**config.mk**
```make
export PLATFORM = ihp-sg13g2
export DESIGN_NAME = uart_receiver
export DESIGN_NICKNAME = d
export VERILOG_FILES = /design/src/rtl/uart_receiver.sv
export SDC_FILE = /design/constraint.sdc
export NUM_CORES = 1
export LEC_CHECK = 0
export ABC_AREA = 1
export BUFFER_PORTS_ARGS = -buffer_cell sg13g2_buf_4
export CORE_AREA = 17 17 120 123
export DETAILED_ROUTE_END_ITERATION = 7
export DIE_AREA = 0 0 137 140
export GPL_ROUTABILITY_DRIVEN = 0
export MAX_ROUTING_LAYER = Metal4
export PLACE_DENSITY_LB_ADDON = 0.1
export SYNTH_ARGS = -nofsm -noshare
export SYNTH_HDL_FRONTEND = slang
export SYNTH_SLANG_ARGS = --single-unit
export TNS_END_PERCENT = 100
```
**constraint.sdc**
```tcl
create_clock -name clk -period 1.3 [get_ports clk]
set_input_delay 0.13 -clock clk [delete_from_list [all_inputs] [get_ports clk]]
set_output_delay 0.13 -clock clk [all_outputs]
set_load 0.05 [all_outputs]
```
**src/rtl/uart_receiver.sv**
```systemverilog
`default_nettype none
// ============================================================================
// Module   : uart_receiver
// Purpose  : 16x-oversampled UART receive path. Synchronises the RX pin,
//            hunts for a start bit, samples data/parity/stop at bit centres
//            and presents the byte plus sticky status flags in 32-bit
//            host-facing registers.
// Revision : 1.0 - initial release
// ============================================================================
module uart_receiver #(
  parameter int DATA_BITS  = 8,  // 5..8 data bits, LSB first
  parameter int PARITY_EN  = 0,  // 1 = parity bit follows the data bits
  parameter int PARITY_ODD = 0   // 1 = odd parity, 0 = even
) (
  input  logic        clk,
  input  logic        rst,                        // synchronous, active-low
  input  logic        sample_tick,                // 16x baud strobe
  input  logic        RX,                         // asynchronous serial line
  input  logic        Receiver_Read,              // host consumed the data
  output logic [31:0] Receiver_Holding_Register,
  output logic [31:0] Receiver_Status
);

  // Bit-counter width: enough to index every data bit.
  localparam int BCW = (DATA_BITS > 1) ? $clog2(DATA_BITS) : 1;
  localparam logic [BCW-1:0] LAST_BIT = BCW'(DATA_BITS - 1);
  localparam logic [BCW-1:0] BIT_ONE  = BCW'(1);
  localparam bit ODD_BIT   = (PARITY_ODD != 0);
  localparam bit HAS_PAR   = (PARITY_EN != 0);

  // Receiver state encoding. DONE is the single-clock completion slot that
  // follows the stop-bit sample.
  localparam logic [2:0] ST_IDLE      = 3'd0;
  localparam logic [2:0] ST_START     = 3'd1;
  localparam logic [2:0] ST_DATA      = 3'd2;
  localparam logic [2:0] ST_PARITY    = 3'd3;
  localparam logic [2:0] ST_STOP      = 3'd4;
  localparam logic [2:0] ST_DONE      = 3'd5;
  localparam logic [2:0] ST_WAIT_IDLE = 3'd6;

  // Synchroniser
  logic rx_meta_q, rx_meta_d;
  logic rxs_q, rxs_d;

  // Frame sequencing
  logic [2:0]           state_q, state_d;
  logic [3:0]           tick_cnt_q, tick_cnt_d;
  logic [BCW-1:0]       bit_cnt_q, bit_cnt_d;
  logic [DATA_BITS-1:0] shift_q, shift_d;
  logic                 par_pend_q, par_pend_d;
  logic                 stop_bit_q, stop_bit_d;

  // Host-visible registers
  logic [DATA_BITS-1:0] hold_q, hold_d;
  logic                 data_ready_q, data_ready_d;
  logic                 overrun_q, overrun_d;
  logic                 parity_error_q, parity_error_d;
  logic                 framing_error_q, framing_error_d;

  // Decoded sampling points
  logic mid_tick;   // centre of the start bit
  logic end_tick;   // centre of data/parity/stop bits (one full bit later)
  logic last_bit;
  logic complete;
  logic busy;

  assign mid_tick = sample_tick && (tick_cnt_q == 4'd7);
  assign end_tick = sample_tick && (tick_cnt_q == 4'd15);
  assign last_bit = (bit_cnt_q == LAST_BIT);
  assign complete = (state_q == ST_DONE);

  // State register and all datapath flops; reset abandons any frame in flight.
  always_ff @(posedge clk) begin
    if (!rst) begin
      rx_meta_q       <= 1'b1;
      rxs_q           <= 1'b1;
      state_q         <= ST_IDLE;
      tick_cnt_q      <= 4'd0;
      bit_cnt_q       <= '0;
      shift_q         <= '0;
      par_pend_q      <= 1'b0;
      stop_bit_q      <= 1'b1;
      hold_q          <= '0;
      data_ready_q    <= 1'b0;
      overrun_q       <= 1'b0;
      parity_error_q  <= 1'b0;
      framing_error_q <= 1'b0;
    end else begin
      rx_meta_q       <= rx_meta_d;
      rxs_q           <= rxs_d;
      state_q         <= state_d;
      tick_cnt_q      <= tick_cnt_d;
      bit_cnt_q       <= bit_cnt_d;
      shift_q         <= shift_d;
      par_pend_q      <= par_pend_d;
      stop_bit_q      <= stop_bit_d;
      hold_q          <= hold_d;
      data_ready_q    <= data_ready_d;
      overrun_q       <= overrun_d;
      parity_error_q  <= parity_error_d;
      framing_error_q <= framing_error_d;
    end
  end

  // Next-state logic: walk start / data / [parity] / stop at bit centres.
  always_comb begin
    state_d = state_q;
    case (state_q)
      ST_IDLE: begin
        if (!rxs_q) state_d = ST_START;
      end
      ST_START: begin
        // A line that is high again at mid start bit was only a glitch.
        if (mid_tick) state_d = rxs_q ? ST_IDLE : ST_DATA;
      end
      ST_DATA: begin
        if (end_tick && last_bit) state_d = HAS_PAR ? ST_PARITY : ST_STOP;
      end
      ST_PARITY: begin
        if (end_tick) state_d = ST_STOP;
      end
      ST_STOP: begin
        if (end_tick) state_d = ST_DONE;
      end
      ST_DONE: begin
        // A low stop bit means a break or a held-low line: wait it out.
        state_d = stop_bit_q ? ST_IDLE : ST_WAIT_IDLE;
      end
      ST_WAIT_IDLE: begin
        if (rxs_q) state_d = ST_IDLE;
      end
      default: state_d = ST_IDLE;
    endcase
  end

  // Datapath: synchroniser, oversampling counters, shift register, flags.
  always_comb begin
    rx_meta_d       = RX;
    rxs_d           = rx_meta_q;
    tick_cnt_d      = tick_cnt_q;
    bit_cnt_d       = bit_cnt_q;
    shift_d         = shift_q;
    par_pend_d      = par_pend_q;
    stop_bit_d      = stop_bit_q;
    hold_d          = hold_q;
    data_ready_d    = data_ready_q;
    overrun_d       = overrun_q;
    parity_error_d  = parity_error_q;
    framing_error_d = framing_error_q;

    // Tick counter free-runs on the oversampling strobe, wrapping 15->0.
    if (sample_tick) tick_cnt_d = tick_cnt_q + 4'd1;

    case (state_q)
      ST_IDLE: begin
        // Held at zero so the start-bit search begins from a known phase.
        tick_cnt_d = 4'd0;
        bit_cnt_d  = '0;
      end
      ST_START: begin
        if (mid_tick && !rxs_q) begin
          tick_cnt_d = 4'd0;
          bit_cnt_d  = '0;
          par_pend_d = 1'b0;
        end
      end
      ST_DATA: begin
        if (end_tick) begin
          shift_d[bit_cnt_q] = rxs_q;
          bit_cnt_d          = bit_cnt_q + BIT_ONE;
        end
      end
      ST_PARITY: begin
        if (end_tick) par_pend_d = rxs_q ^ (^shift_q) ^ ODD_BIT;
      end
      ST_STOP: begin
        if (end_tick) stop_bit_d = rxs_q;
      end
      default: ;
    endcase

    // Completion outranks a coincident host read: the fresh frame stays
    // visible, and the read only suppresses the overrun it would have caused.
    if (complete) begin
      hold_d          = shift_q;
      data_ready_d    = 1'b1;
      overrun_d       = Receiver_Read ? 1'b0 : (overrun_q | data_ready_q);
      parity_error_d  = par_pend_q;
      framing_error_d = !stop_bit_q;
    end else if (Receiver_Read) begin
      data_ready_d    = 1'b0;
      overrun_d       = 1'b0;
      parity_error_d  = 1'b0;
      framing_error_d = 1'b0;
    end
  end

  // Output decode: pack holding data and status into 32-bit registers.
  always_comb begin
    busy                      = (state_q != ST_IDLE);
    Receiver_Holding_Register = {{(32 - DATA_BITS){1'b0}}, hold_q};
    Receiver_Status           = {27'd0, busy, framing_error_q, parity_error_q,
                                 overrun_q, data_ready_q};
  end

endmodule
`default_nettype wire

```
==> metrics <==
worst hold start RX; Reg2Reg Setup Slack 0.15 ns; Slew HR 0.922; final setup vio count 0; Slew @ Worst Pin 0.196 ns; reg2reg path depth 8; Final Skew 0.00497 ns; Skew-Pair Late Insertion Delay 0.23 ns; Final Hold Viols 0; H-Tree Depth 3; status complete, no violations; Slew Limit Fails 0; Metal4 usage 0; r2r endpoint shift_q[5]$_SDFFE_PN0P_; number of vias per cell 4.68; Worst Path Max Fanout 6; Slowest Stage Delay on Critical Path 0.25 ns; vias in the first global route 1744; Leak Pwr 402 nW; Top delay family on crit path simple AND/OR/NAND/NOR gates; Crit path top cell by count nand2_2; setup bufs post-CTS 0; required time worst endpoint 1.38 ns; CTS Buffer Depth 2; top cells by area, synth dfrbpq_1, buf_1, a21oi_1, nand2_1, o21ai_1; post-synth top area share 0.460; Placement Rows 27; Setup crit start kind flip-flop; clk sink count 34; fillers 677; register area share after synthesis 0.460; share of cells above drive strength 1 0.128; unrepaired setup endpoints after global routing false; antenna violations before repair 0; WL per Instance 18.6 um; CTS tree done; Setup Crit Path Kind flip-flop to flip-flop; Post-Syn Area 3620 sq um; Vias 1573; total grt overflow 0; nets@finish 337; die area 19200 sq um; pre-CTS setup slack 0.119 ns; Clock Pin Slew Worst Setup and Hold Paths 0.04 ns; most used routing layer Metal2; compound-cell area share of the yosys netlist 0.128; Starting Density 0.345; DRT Wirelength 6250 um; Metal3 Resource Use GR 0.0834; largest net degree at the start of global routing 9; worst hold path class input port to flip-flop; cells after synthesis 271; drt pass-1 iters 4; first-pass GRT wire length 10000 um; multiplexer area fraction after synthesis 0; Hold Path End rx_meta_q$_SDFF_PN1_; wire length on Metal3 3100 um; peak supply drop 4.19 mV; Seq cells post-synth 34; Clock Tree Root buf_4; drt initial violations 64; Final Cycle Share 0.886; Power Total 2.68 mW; Final ANT Viol Nets 0; hold path depth 2; Num CTS Buffers 9; pwr dens 628 nW/um^2; die width 137 um; Die Ht 140 um; WP buf/inv 2; P&R area growth vs syn 17.9%; post-synthesis xor/xnor area fraction 0.0281; WL Metal4 59 um; setup_tns 0 ns; top-count cell post-synth buf_1; Worst Path Arrival 1.23 ns; CORE AREA 10500 sq um; largest family of logic cells by synthesized area simple AND/OR/NAND/NOR gates; minimum clock period 1.15 ns; max-fanout violation count 0; leading area contributor after synthesis dfrbpq_1; DRC Markers 0; Final WS setup 0.148 ns; IO buf count 17; Main synth FF type dfrbpq_1; Ports 69; unique cell type count in the Yosys netlist 26; Worst setup EP type flip-flop; Tapcells 0; yosys warns 1; total track usage 0.0659; CP cell instances nand2_2 -> nor2_1 -> inv_1 -> nor2_2 -> nand2_2 -> inv_4 -> a21oi_1 -> nor3_1; Metal2 WL 3090 um; max-capacitance violation count 0; Mapped Avg Cell Area 13.4 sq um; r2r startpoint state_q[1]$_SDFFE_PN0P_; max frequency 868 MHz; antenna cell count 0; DP HPWL 5050 um; Util after Layout 0.407; critical-path cell with the highest stage delay dfrbpq_1; hold_ws 0.0613 ns; Metal2 GRT Util 0.108; top cells by count, synth buf_1, dfrbpq_1, a21oi_1; simple-gate area share of the yosys netlist 0.207
-- final cells by class --
type                    instances  area [sq um]  area share
flip-flops and latches         34          1670       0.390
multi-input cells             145          1320       0.309
tie cells                      85           617       0.144
repair buffers                 29           341      0.0799
inverters                      28           163      0.0382
clock buffers                   9           131      0.0306
clock inverters                 6          32.7     0.00765
-- power by group --
part / total, mW / switching (mW) / internal (mW)
clock: 0.530 / 0.262 / 0.267
combinational: 0.609 / 0.457 / 0.152
sequential: 1.54 / 0.0388 / 1.50
total: 2.68 / 0.758 / 1.92
-- how the worst max path moves through the flow --
stage                                         from                 endpoint  slack (ns)  depth (start not counted)
after floorplan           tick_cnt_q[1]$_SDFF_PN0_  shift_q[2]$_SDFFE_PN0P_        0.35                          8
after global placement     state_q[1]$_SDFFE_PN0P_   hold_q[6]$_SDFFE_PN0P_        0.14                          7
after detailed placement   state_q[1]$_SDFFE_PN0P_   hold_q[7]$_SDFFE_PN0P_        0.12                          7
after CTS                  state_q[1]$_SDFFE_PN0P_   hold_q[7]$_SDFFE_PN0P_         0.1                          7
after global routing       state_q[1]$_SDFFE_PN0P_  shift_q[5]$_SDFFE_PN0P_        0.02                          8
final                      state_q[1]$_SDFFE_PN0P_  shift_q[5]$_SDFFE_PN0P_        0.15                          8
-- through the flow --
stage | std cells | cell area [sq um]
6_report | 336 | 4270
5_1_grt | 336 | 4270
4_1_cts | 336 | 4260
3_5_place_dp | 321 | 4100
3_3_place_gp | 321 | 4100
2_1_floorplan | 354 | 4220
-- logic make-up (layout without fill, tap and decap cells) --
logic type / Yosys count / count (layout)
buf+inv: 90 / 72
simple gates: 87 / 87
compound gates: 51 / 51
flops: 34 / 34
xor+xnor: 7 / 7
other cells: 2 / 85
-- layer usage --
metal,share of wire,vias up
Metal1,-,886
Metal2,0.50,674
Metal3,0.50,13
Metal4,0.0094,0
Metal5,0,-
-- registers in the layout, summed over array words and instances, names as in the netlist --
register / flops
framing_error_q: 1
data_ready_q: 1
shift_q: 8
parity_error_q: 1
rx_meta_q: 1
state_q: 3
tick_cnt_q: 4
rxs_q: 1
hold_q: 8
stop_bit_q: 1
par_pend_q: 1
bit_cnt_q: 3
overrun_q: 1
-- layout by cell type, fill, tap and decap left out, drive strengths merged --
cell	n
tielo	51
buf	38
dfrbpq	34
tiehi	34
inv	34
a21oi	31
nand2	30
o21ai	19
nor2	19
nor3	12
nand3	10
nor2b	6
xnor2	5
nor4	4
nand2b	3
xor2	2
and2	1
nand3b	1
nand4	1
a22oi	1
-- timing repair --
item,4_1_cts,5_1_grt
hold buffers,0,0
endpoints found under the hold margin,0,0
gates resized for setup,0,2
endpoints found under the setup margin,0,9
Note: power is estimated with default switching activity, not from simulation.
